$ cat config.mk
export PLATFORM = asap7
export DESIGN_NAME = brew_sequencer_flat
export DESIGN_NICKNAME = d
export VERILOG_FILES = /design/src/rtl/brew_sequencer_if.sv /design/src/rtl/brew_sequencer.sv /design/src/flat_wrapper.sv
export SDC_FILE = /design/constraint.sdc
export NUM_CORES = 1
export LEC_CHECK = 0
export BUFFER_PORTS_ARGS = -buffer_cell BUFx4_ASAP7_75t_R
export CORE_ASPECT_RATIO = 1.5
export CORE_MARGIN = 1
export CORE_UTILIZATION = 45
export CORNER = TC
export DETAILED_ROUTE_END_ITERATION = 16
export GPL_TIMING_DRIVEN = 0
export PLACE_DENSITY = 0.73
export SLEW_MARGIN = 25
export SYNTH_ARGS = -nofsm -noshare
export SYNTH_HDL_FRONTEND = slang
export SYNTH_SLANG_ARGS = --single-unit
$ cat constraint.sdc
# times in ps, capacitances in fF
create_clock -name clk -period 365 [get_ports clk]
set_input_delay 73 -clock clk [delete_from_list [all_inputs] [get_ports clk]]
set_output_delay 73 -clock clk [all_outputs]
set_load 2 [all_outputs]
$ cat src/rtl/brew_sequencer_if.sv
// Panel/sensor bundle for the brew-cycle controller.
// The master side (panel logic, sensors) drives requests; the slave side (sequencer) drives the actuators and status.
interface brew_sequencer_if;
   logic       start_req;
   logic [1:0] size_sel;
   logic       cancel;
   logic       water_ok;
   logic       temp_ok;
   logic       fault_clr;
   logic       heater_on;
   logic       pump_on;
   logic       valve_on;
   logic       busy;
   logic       done;
   logic       fault;
   logic [1:0] fault_code;
   logic [2:0] state_dbg;

   modport master (
      output start_req, size_sel, cancel, water_ok, temp_ok, fault_clr,
      input  heater_on, pump_on, valve_on, busy, done, fault, fault_code, state_dbg
   );

   modport slave (
      input  start_req, size_sel, cancel, water_ok, temp_ok, fault_clr,
      output heater_on, pump_on, valve_on, busy, done, fault, fault_code, state_dbg
   );
endinterface

$ cat src/rtl/brew_sequencer.sv
// Timed brew-cycle controller: preheat -> brew -> drip -> done, with water-loss and preheat-timeout faults.
// All actuator/status outputs are registered from the next state so they switch on the same edge as the state.
module brew_sequencer #(
   parameter int unsigned PREHEAT_CYC   = 3000000,
   parameter int unsigned BREW_BASE_CYC = 2000000,
   parameter int unsigned DRIP_CYC      = 1000000
) (
   input logic            clk,
   input logic            rst_n,
   brew_sequencer_if.slave bus
);

   typedef enum logic [2:0] {
      IDLE    = 3'd0,
      PREHEAT = 3'd1,
      BREW    = 3'd2,
      DRIP    = 3'd3,
      DONE    = 3'd4,
      FAULT   = 3'd5
   } state_t;

   localparam logic [31:0] PRE_LAST  = 32'(PREHEAT_CYC - 1);
   localparam logic [31:0] DRIP_LAST = 32'(DRIP_CYC - 1);
   localparam logic [31:0] BASE      = 32'(BREW_BASE_CYC);

   state_t      state_q, state_d;
   logic [31:0] cnt_q, cnt_d;
   logic [31:0] len_q, len_d;
   logic [1:0]  code_q, code_d;
   logic        start_prev_q;
   logic        heater_q, heater_d;
   logic        pump_q, pump_d;
   logic        valve_q, valve_d;
   logic        busy_q, busy_d;
   logic        done_q, done_d;
   logic        fault_q, fault_d;
   logic        start_rise;
   logic        timed;

   assign start_rise = bus.start_req & ~start_prev_q;
   assign timed      = (state_q == PREHEAT) || (state_q == BREW) || (state_q == DRIP);

   always_comb begin
      state_d = state_q;
      len_d   = len_q;
      code_d  = code_q;
      unique case (state_q)
         IDLE: begin
            if (start_rise) begin
               if (bus.water_ok) begin
                  state_d = PREHEAT;
                  // Only the derived brew length is kept; it stands in for the latched size.
                  len_d   = (32'(bus.size_sel) + 32'd1) * BASE;
               end else begin
                  state_d = FAULT;
                  code_d  = 2'd1;
               end
            end
         end
         PREHEAT: begin
            if (bus.cancel)               state_d = IDLE;
            else if (bus.temp_ok)         state_d = BREW;
            else if (cnt_q == PRE_LAST) begin
               state_d = FAULT;
               code_d  = 2'd2;
            end
         end
         BREW: begin
            if (bus.cancel)               state_d = IDLE;
            else if (!bus.water_ok) begin
               state_d = FAULT;
               code_d  = 2'd1;
            end
            else if (cnt_q == len_q - 32'd1) state_d = DRIP;
         end
         DRIP: begin
            if (cnt_q == DRIP_LAST)       state_d = DONE;
         end
         DONE: state_d = IDLE;
         FAULT: begin
            if (bus.fault_clr && !bus.start_req) begin
               state_d = IDLE;
               code_d  = 2'd0;
            end
         end
         default: state_d = IDLE;
      endcase
   end

   always_comb begin
      cnt_d = cnt_q;
      if (state_d != state_q) cnt_d = '0;
      else if (timed)         cnt_d = cnt_q + 32'd1;
   end

   always_comb begin
      heater_d = (state_d == PREHEAT) || (state_d == BREW);
      pump_d   = (state_d == BREW);
      valve_d  = (state_d == BREW) || (state_d == DRIP);
      busy_d   = (state_d == PREHEAT) || (state_d == BREW) || (state_d == DRIP);
      done_d   = (state_d == DONE);
      fault_d  = (state_d == FAULT);
   end

   always_ff @(posedge clk or negedge rst_n) begin
      if (!rst_n) begin
         state_q      <= IDLE;
         cnt_q        <= '0;
         len_q        <= BASE;
         code_q       <= '0;
         start_prev_q <= 1'b1;
         heater_q     <= 1'b0;
         pump_q       <= 1'b0;
         valve_q      <= 1'b0;
         busy_q       <= 1'b0;
         done_q       <= 1'b0;
         fault_q      <= 1'b0;
      end else begin
         state_q      <= state_d;
         cnt_q        <= cnt_d;
         len_q        <= len_d;
         code_q       <= code_d;
         start_prev_q <= bus.start_req;
         heater_q     <= heater_d;
         pump_q       <= pump_d;
         valve_q      <= valve_d;
         busy_q       <= busy_d;
         done_q       <= done_d;
         fault_q      <= fault_d;
      end
   end

   assign bus.heater_on  = heater_q;
   assign bus.pump_on    = pump_q;
   assign bus.valve_on   = valve_q;
   assign bus.busy       = busy_q;
   assign bus.done       = done_q;
   assign bus.fault      = fault_q;
   assign bus.fault_code = code_q;
   assign bus.state_dbg  = state_q;

endmodule

$ cat src/flat_wrapper.sv
// flat-port wrapper written by rule: the top's interface ports become plain ports
module brew_sequencer_flat 
#(
   parameter int unsigned PREHEAT_CYC   = 3000000,
   parameter int unsigned BREW_BASE_CYC = 2000000,
   parameter int unsigned DRIP_CYC      = 1000000
)
  (clk, rst_n, bus_start_req, bus_size_sel, bus_cancel, bus_water_ok, bus_temp_ok, bus_fault_clr, bus_heater_on, bus_pump_on, bus_valve_on, bus_busy, bus_done, bus_fault, bus_fault_code, bus_state_dbg);
  brew_sequencer_if bus_i ();
  input logic clk;
  input logic rst_n;
  input wire logic [$bits(bus_i.start_req)-1:0] bus_start_req;
  input wire logic [$bits(bus_i.size_sel)-1:0] bus_size_sel;
  input wire logic [$bits(bus_i.cancel)-1:0] bus_cancel;
  input wire logic [$bits(bus_i.water_ok)-1:0] bus_water_ok;
  input wire logic [$bits(bus_i.temp_ok)-1:0] bus_temp_ok;
  input wire logic [$bits(bus_i.fault_clr)-1:0] bus_fault_clr;
  output wire logic [$bits(bus_i.heater_on)-1:0] bus_heater_on;
  output wire logic [$bits(bus_i.pump_on)-1:0] bus_pump_on;
  output wire logic [$bits(bus_i.valve_on)-1:0] bus_valve_on;
  output wire logic [$bits(bus_i.busy)-1:0] bus_busy;
  output wire logic [$bits(bus_i.done)-1:0] bus_done;
  output wire logic [$bits(bus_i.fault)-1:0] bus_fault;
  output wire logic [$bits(bus_i.fault_code)-1:0] bus_fault_code;
  output wire logic [$bits(bus_i.state_dbg)-1:0] bus_state_dbg;
  assign bus_i.start_req = bus_start_req;
  assign bus_i.size_sel = bus_size_sel;
  assign bus_i.cancel = bus_cancel;
  assign bus_i.water_ok = bus_water_ok;
  assign bus_i.temp_ok = bus_temp_ok;
  assign bus_i.fault_clr = bus_fault_clr;
  assign bus_heater_on = bus_i.heater_on;
  assign bus_pump_on = bus_i.pump_on;
  assign bus_valve_on = bus_i.valve_on;
  assign bus_busy = bus_i.busy;
  assign bus_done = bus_i.done;
  assign bus_fault = bus_i.fault;
  assign bus_fault_code = bus_i.fault_code;
  assign bus_state_dbg = bus_i.state_dbg;
  brew_sequencer #(.PREHEAT_CYC(PREHEAT_CYC), .BREW_BASE_CYC(BREW_BASE_CYC), .DRIP_CYC(DRIP_CYC)) u_core (.clk(clk), .rst_n(rst_n), .bus(bus_i));
endmodule
==> results.yml, run 1 <==
placed_design:
  dp_cells: 490
  dp_hpwl_um: 730
  port_buffers: 18
  dp_slack_ps: -43.90
  place.gp.congestion: 0.5602
synth:
  ys_seq_elements: 50
  synthFlopType: "DFFASRHQNx1"
  ys_warn_count: 1
  async_flop_share_pct: 100.0
  synth_area_um2: 46.74
  syn_avg_cell_area_um2: 0.1404
  ys_types: 32
  ys_seq_area_share_pct: 40.55
  synthCells: 333
  ys_top_cells_by_count: "DFFASRHQNx1 (50), INVx1 (32), BUFx2 (26)"
  yosysMostFrequentCell: "DFFASRHQNx1"
  yosysTopAreaCell: "DFFASRHQNx1"
  yosysTopAreaCellShare_pct: 40.55
  synth_area_leaders: "DFFASRHQNx1 (41%), XOR2x2 (5.5%), OR3x1 (4.5%)"
floorplan:
  initial_core_util_pct: 46.56
  row_count: 45
  die_h_um: 14.48
  die_x_um: 10.32
  dieArea_um2: 149.5
  placeableCoreArea_um2: 100.4
  pin_count: 20
cts:
  clock-sinks: 50
  cts_max_level: 2
  cts_tree: "built"
  clock_path_buffers: 2
  cts_inserted_buffers: 5
  clock_latency_ps: 60
  cts.clk_slew.worst_paths_ps: 29
  cts_root_buf: "BUFx4"
critical_path:
  endpoint_kind: "flip-flop"
  crit_required_ps: 420
  critical_path.max_fanout: 10
  arrival_ps: 436
  r2r_setup_slack_ps: -15
  critPathMaxStageDelay_ps: 68
  crit_top_cell: "OR4x1"
  path_class: "reg -> reg"
  crit_path_start_kind: "flip-flop"
  slowest_stage: "DFFASRHQNx1"
  crit_chain: "OR4x1 -> OR3x2 -> OR4x1 -> OR3x1 -> AO211x2 -> OA211x2 -> BUFx6f -> AND5x1"
run:
  drv_cap: 0
drt:
  vias: 3715
  routedWlPerCell_um: 1.962
  wl_m4_um: 84
  drtIter0Drc: 115
  drcViolationCount: 0
  viasPerCell: 6.996
  postRouteWirelength_mm: 1.042
  drt-m2-wl_um: 324
  wl_m3_um: 603
  drtPass1Iterations: 4
  ant_nets: 0
timing:
  finalCritPeriodShare_pct: 104.2
  finalHoldViolCount: 0
  worst_slack_ps: -15.38
  fmax_mhz: 2629
  worstMarginPinSlew_ps: 161.3
  setup_viol: 31
  finalClockSkew_ps: 4.518
  fin_crit_ps: 380.4
  slew_headroom_pct: 49.60
  rsz0062_at_grt: "yes"
  drv_slew: 0
  fin_setup_tns_ps: -297.3
cells_and_area:
  areaGrowthSynthToFinish_pct: 23.27
  fill_cells: 534
  num_antenna_cells: 0
  fin_cells: 531
  final_core_util_pct: 57.40
  nets: 449
  drive_above_1_share_pct: 31.97
power:
  peakVddDrop_v: 0.002518
  power_density_mw_per_mm2: 9760
  p_leak_nw: 46.96
  power.total_mw: 0.5624
hold_path:
  min_path_type: "in -> reg"
global_routing:
  track_usage_pct: 8.504
  grt-ovfl-total: 0
  grt_pass1_wl_mm: 1.635
  grt_max_degree: 51
  grt_pass1_vias: 3424
status:
  run_status: "finished with violations"
  violations: "setup timing"
-- power breakdown --
part / switching [mW] / internal, mW / total (mW)
logic: 0.175 / 0.140 / 0.315
clock network: 0.0557 / 0.0377 / 0.0934
registers: 0.0145 / 0.139 / 0.154
-- per-stage QoR --
stage	hold WS, ps	instance area [um^2]
finish	19.69	57.62
global placement	57.39	53.41
detailed placement	57.57	53.41
CTS	19.12	56.91
floorplan	46.33	48.95
global route	17.67	57.62
-- metal layers --
layer  GRT usage [%]  up-vias  share of wire, %
M1                 -     1363                 -
M2             16.02     2094                31
M3             20.27      230                58
M4             1.652       28               8.1
M5             2.792        0               2.8
M6                 0        0                 0
M7                 0        -                 0
-- repair_timing --
action | 4_1_cts | 5_1_grt
gates cloned | 1 | 0
hold buffers | 0 | 0
hold endpoints to repair | 0 | 0
resized for setup | 19 | 6
setup buffers | 25 | 10
endpoints found under the setup margin | 34 | 32
pin swaps | 17 | 13
-- worst paths after layout --
path                                                      startpoint                                    to  cells after the start
worst max-delay path                     u_core.cnt_q[1]$_DFFE_PN0P_          u_core.cnt_q[23]$_DFFE_PN0P_                      8
worst min-delay path                                   bus_start_req         u_core.start_prev_q$_DFF_PN1_                      1
worst max register to register           u_core.cnt_q[1]$_DFFE_PN0P_          u_core.cnt_q[23]$_DFFE_PN0P_                      8
worst min register to register  u_core.bus.fault_code[0]$_DFFE_PN0P_  u_core.bus.fault_code[0]$_DFFE_PN0P_                      1
max in group asynchronous                                      rst_n          u_core.len_q[18]$_DFFE_PN1P_                      1
min in group asynchronous                                      rst_n          u_core.len_q[12]$_DFFE_PN0P_                      1
-- worst max-delay path: cells and delay by family, from the launching register on --
family	cells	cell delay, ps
flip-flops	1	68
AO/OA/AOI/OAI	2	78
AND/OR/NAND/NOR	5	195
buffers and inverters	1	30
-- state kept, by name (all words and copies together), names as in the netlist --
signal,flops
u_core.bus.heater_on,1
u_core.cnt_q,32
u_core.bus.fault_code,2
u_core.start_prev_q,1
u_core.bus.state_dbg,3
u_core.len_q,7
u_core.bus.pump_on,1
u_core.bus.fault,1
u_core.bus.done,1
u_core.bus.busy,1
-- cells in the final DEF (no fill, tap or decap), drive strengths merged, types with 10 or more instances in the layout --
cell and n:
OR3 25, XOR2 16, AND4 20, AND3 17, AND5 17, AO21 15, BUF 85, NAND2 17
AOI21 12, DFFASRHQN 50, INV 34, OR4 16, NOR2 10, TIEHI 50, OAI21 14
-- kinds of logic (layout without fill, tap and decap cells) --
kind of cell / Yosys count / count (layout) / synth area share (%)
flops: 50 / 50 / 40.55
compound gates: 63 / 63 / 15.56
xor+xnor: 22 / 22 / 7.548
buf+inv: 60 / 119 / 7.673
other cells: 1 / 50 / 0.09357
simple gates: 137 / 137 / 28.57
-- layout make-up --
type	count	area, um^2	share of cell area [%]
tie	50	2.187	3.796
clock buffer	6	0.6853	1.189
buffer	25	2.289	3.973
sequential	50	18.95	32.89
inverter	32	1.443	2.505
multi-input combinational	222	24.19	41.98
tap	90	2.624	4.555
clock inverter	2	0.2041	0.3543
timing repair buffer	54	5.045	8.755
Note: power is estimated with default switching activity, not from simulation.
==> inputs of run 2 (changes only) <==
- PLACE_DENSITY: 0.73 -> 0.7
==> results.yml, run 2 (same netlist as run 1, synthesis figures left out) <==
cts:
  cts.clk_slew.worst_paths_ps: 30
  cts_tree: "built"
  cts_root_buf: "BUFx4"
  cts_inserted_buffers: 5
  clock_path_buffers: 2
  clock-sinks: 50
  cts_max_level: 2
  clock_latency_ps: 60
hold_path:
  min_path_type: "in -> reg"
  hold_depth: 1
  min_from: "bus_start_req"
  worstHoldEndpoint: "u_core.start_prev_q$_DFF_PN1_"
placed_design:
  dp_hpwl_um: 723.2
  port_buffers: 18
  place.gp.congestion: 0.5675
  dp_slack_ps: -43.27
  dp_cells: 490
critical_path:
  critical_path.max_fanout: 5
  r2r_start: "u_core.cnt_q[9]$_DFFE_PN0P_"
  reg2regPathDepth: 8
  crit_path_start_kind: "flip-flop"
  r2r_setup_slack_ps: -11
  r2r_end: "u_core.cnt_q[24]$_DFFE_PN0P_"
  endpoint_kind: "flip-flop"
  path_class: "reg -> reg"
  crit_required_ps: 407
  arrival_ps: 418
global_routing:
  track_usage_pct: 8.370
  grt_pass1_wl_mm: 1.620
  grt-ovfl-total: 0
  grt_pass1_vias: 3304
  grt_max_degree: 51
floorplan:
  dieArea_um2: 149.5
  die_x_um: 10.32
  row_count: 45
  die_h_um: 14.48
  pin_count: 20
  placeableCoreArea_um2: 100.4
  initial_core_util_pct: 46.56
status:
  violations: "setup timing"
  run_status: "finished with violations"
cells_and_area:
  drive_above_1_share_pct: 31.66
  regMostFlops: "u_core.cnt_q"
  nets: 447
  fin_cells: 529
  areaGrowthSynthToFinish_pct: 22.90
  largest_register_ffs: 32
  num_antenna_cells: 0
  mostFrequentLayoutCells: "DFFASRHQNx1 (50), TIEHIx1 (50), BUFx3 (37)"
timing:
  worstMarginPinSlew_ps: 124.4
  rsz0062_at_grt: "yes"
  finalHoldViolCount: 0
  finalCritPeriodShare_pct: 103.1
  finalClockSkew_ps: 4.649
  worst_slack_ps: -11.20
  setup_viol: 30
  slew_headroom_pct: 61.12
  fin_crit_ps: 376.2
  fmax_mhz: 2658
  drv_slew: 0
power:
  p_leak_nw: 46.40
  power_switching_mw: 0.2450
  power_frac_comb_pct: 56.1
  pwr-share-clk_pct: 16.6
  p_int_mw: 0.3179
  netSwitchingFraction_pct: 43.52
  peakVddDrop_v: 0.002673
  pwr-share-seq_pct: 27.4
  power_density_mw_per_mm2: 9800
  power.total_mw: 0.5630
drt:
  drtIter0Drc: 102
  vias: 3595
  drcViolationCount: 0
  ant_nets: 0
  viasPerCell: 6.796
  drtPass1Iterations: 4
  routedWlPerCell_um: 1.921
  postRouteWirelength_mm: 1.016
run:
  drv_cap: 0
[run 2: worst max-delay path by stage]
| stage | slack (ps) | startpoint | to | cells after the start |
|---|---|---|---|---|
| final | -11 | u_core.cnt_q[9]$_DFFE_PN0P_ | u_core.cnt_q[24]$_DFFE_PN0P_ | 8 |
| after detailed placement | -43 | u_core.cnt_q[3]$_DFFE_PN0P_ | u_core.cnt_q[24]$_DFFE_PN0P_ | 8 |
| after CTS | -10 | u_core.cnt_q[2]$_DFFE_PN0P_ | u_core.cnt_q[24]$_DFFE_PN0P_ | 8 |
| after floorplan | -26 | u_core.cnt_q[3]$_DFFE_PN0P_ | u_core.cnt_q[24]$_DFFE_PN0P_ | 8 |
| after global placement | -42 | u_core.cnt_q[3]$_DFFE_PN0P_ | u_core.cnt_q[24]$_DFFE_PN0P_ | 8 |
| after global routing | -16 | u_core.cnt_q[3]$_DFFE_PN0P_ | u_core.cnt_q[17]$_DFFE_PN0P_ | 8 |
[run 2: power by group through the flow]
| stage | Clock [mW] | Sequential, mW | Combinational [mW] |
|---|---|---|---|
| floorplan | 0 | 0.156 | 0.231 |
| CTS | 0.0947 | 0.154 | 0.308 |
| detailed placement | 0 | 0.159 | 0.284 |
| global placement | 0 | 0.159 | 0.282 |
| global route | 0.0989 | 0.155 | 0.328 |
| finish | 0.0932 | 0.154 | 0.316 |
[run 2: final cells by class]
class                      count  area (um^2)
sequential                    50        18.95
timing repair buffer          51        4.782
inverter                      32        1.443
tie                           50        2.187
clock buffer                   6       0.6853
multi-input combinational    222        24.19
clock inverter                 2       0.2041
fill                         513        42.94
buffer                        26        2.377
tap                           90        2.624
[run 2: metrics by stage]
step	util, %	instance area (um^2)	hold slack [ps]	TNS [ps]
2_1_floorplan	-	48.95	46.33	-118.8
3_3_place_gp	53.20	53.41	57.40	-866.6
3_5_place_dp	53.20	53.41	58.21	-860.1
4_1_cts	56.63	56.85	18.56	-143.6
5_1_grt	57.23	57.45	16.49	-418.7
6_report	57.23	57.45	19.49	-228.9
[run 2: critical path, stage by stage, from the launching register on]
cell         delay (ps)
DFFASRHQNx1          61
BUFx3                25
OR4x1                36
OR3x1                33
OR3x1                35
OR3x2                45
OR4x1                52
XOR2x2               39
AND4x1               31
[run 2: what timing repair did]
| action | 4_1_cts | 5_1_grt |
|---|---|---|
| gates cloned | 1 | 1 |
| pin swaps | 18 | 9 |
| setup buffers | 24 | 7 |
| hold buffers | 0 | 0 |
| gates resized for setup | 21 | 3 |
| setup endpoints to repair | 34 | 32 |
| hold endpoints to repair | 0 | 0 |
[run 2: metal layers]
metal / global-route usage [%] / routed length (um) / share of wire, %
M3: 20.21 / 600 / 59
M6: 0 / 0 / 0
M2: 16.19 / 333 / 33
M7: 0 / 0 / 0
M4: 1.385 / 67 / 6.6
M5: 2.156 / 15 / 1.5
==> inputs of run 3 (changes only) <==
- CORE_ASPECT_RATIO: 1.5 -> default
==> results.yml, run 3 (same netlist as run 1, synthesis figures left out) <==
status:
  run_status: "finished with violations"
  violations: "setup timing"
timing:
  finalCritPeriodShare_pct: 104.1
  rsz0062_at_grt: "yes"
  fmax_mhz: 2633
  slew_headroom_pct: 56.05
  whs_ps: 16.82
  fin_crit_ps: 379.8
  worst_slack_ps: -14.85
  drv_slew: 0
  worstMarginPinSlew_ps: 140.6
  finalHoldViolCount: 0
  finalClockSkew_ps: 7.173
  setup_viol: 32
  fin_setup_tns_ps: -352.5
cts:
  cts_root_buf: "BUFx2"
  cts_tree: "built"
  clock-sinks: 50
  cts.clk_slew.worst_paths_ps: 46
  clock_path_buffers: 2
  clock_latency_ps: 60
  cts_max_level: 2
  cts_inserted_buffers: 5
power:
  peakVddDrop_v: 0.004310
  power.total_mw: 0.5786
  power_density_mw_per_mm2: 10000
  p_leak_nw: 48.04
global_routing:
  grt_pass1_wl_mm: 1.621
  grt_max_degree: 51
  track_usage_pct: 8.350
  grt-ovfl-total: 0
  grt_pass1_vias: 3370
drt:
  vias: 3638
  postRouteWirelength_mm: 1.012
  viasPerCell: 6.996
  drcViolationCount: 0
  routedWlPerCell_um: 1.946
  ant_nets: 0
  drtIter0Drc: 119
  drtPass1Iterations: 4
floorplan:
  die_x_um: 12.19
  pin_count: 20
  die_h_um: 12.19
  row_count: 37
  initial_core_util_pct: 46.09
  dieArea_um2: 148.6
  placeableCoreArea_um2: 101.4
hold_path:
  min_path_type: "in -> reg"
placed_design:
  dpl-instance-area_um2: 52.94
  dp_hpwl_um: 691.9
  place.gp.congestion: 0.5444
  port_buffers: 18
cells_and_area:
  regMostFlops: "u_core.cnt_q"
  areaGrowthSynthToFinish_pct: 23.77
  nets: 454
  design_area_um2: 57.85
  layout.area.seq_um2: 18.95
  mostFrequentLayoutCells: "DFFASRHQNx1 (50), TIEHIx1 (50), BUFx3 (41)"
  fill_cells: 545
  num_antenna_cells: 0
  drive_above_1_share_pct: 32.29
  multiInputGateArea_um2: 24.17
  largest_register_ffs: 32
critical_path:
  endpoint_kind: "flip-flop"
  arrival_ps: 438
  path_class: "reg -> reg"
  crit_path_start_kind: "flip-flop"
  crit_required_ps: 424
  critical_path.max_fanout: 7
run:
  drv_cap: 0
==> run 3: cell type report <==
type	instances	share of cell area [%]
sequential	50	32.76
tie	50	3.780
inverter	32	2.470
multi-input combinational	222	41.78
clock inverter	1	0.1764
timing repair buffer	58	9.677
buffer	26	4.385
tap	74	3.730
clock buffer	7	1.235
==> run 3: repair_timing <==
action                                 CTS  global route
hold buffers                             0             0
pin swaps                               18             5
resized for setup                       30             3
setup buffers                           28             9
cloned                                   2             1
setup endpoints to repair               33            33
endpoints found under the hold margin    0             0
==> run 3: final timing paths <==
| kind | cells after the start | to | from | slack [ps] |
|---|---|---|---|---|
| worst max-delay path | 8 | u_core.cnt_q[23]$_DFFE_PN0P_ | u_core.cnt_q[2]$_DFFE_PN0P_ | -15 |
| worst min-delay path | 1 | u_core.start_prev_q$_DFF_PN1_ | bus_start_req | 17 |
| worst max register to register | 8 | u_core.cnt_q[23]$_DFFE_PN0P_ | u_core.cnt_q[2]$_DFFE_PN0P_ | -15 |
| worst min register to register | 1 | u_core.bus.fault_code[0]$_DFFE_PN0P_ | u_core.bus.fault_code[0]$_DFFE_PN0P_ | 56 |
| max in group asynchronous | 1 | u_core.len_q[18]$_DFFE_PN1P_ | rst_n | 284 |
| min in group asynchronous | 1 | u_core.len_q[16]$_DFFE_PN0P_ | rst_n | 23 |
==> run 3: where the power goes <==
group / internal, mW / leakage, nW / total, mW / switching (mW)
clock network: 0.0342 / 0.946 / 0.0877 / 0.0535
logic: 0.160 / 39.6 / 0.338 / 0.178
registers: 0.139 / 7.50 / 0.153 / 0.0146
total: 0.333 / 48.0 / 0.579 / 0.246
==> run 3: critical path, cell delays in order (launching register included) <==
cell and delay, ps:
DFFASRHQNx1 76, OR4x1 43, OR3x2 42, OR4x1 43, OR3x1 41, AO211x2 26
OA211x2 54, BUFx6f 30, AND5x1 21
==> run 3: per-layer routing <==
layer,global-route usage (%),wire [um],part of all wire (%)
M5,1.299,9,0.89
M4,1.738,107,11
M3,17.77,528,52
M2,19.69,366,36
M6,0,0,0
M7,0,0,0
==> run 3: through the flow <==
step	instances	util (%)	setup slack [ps]
after floorplan	382	-	-26.10
after global placement	474	52.20	-41.54
after detailed placement	474	52.20	-42.82
after CTS	511	56.25	-15.24
after global routing	520	57.04	-20.67
final	520	57.04	-14.85
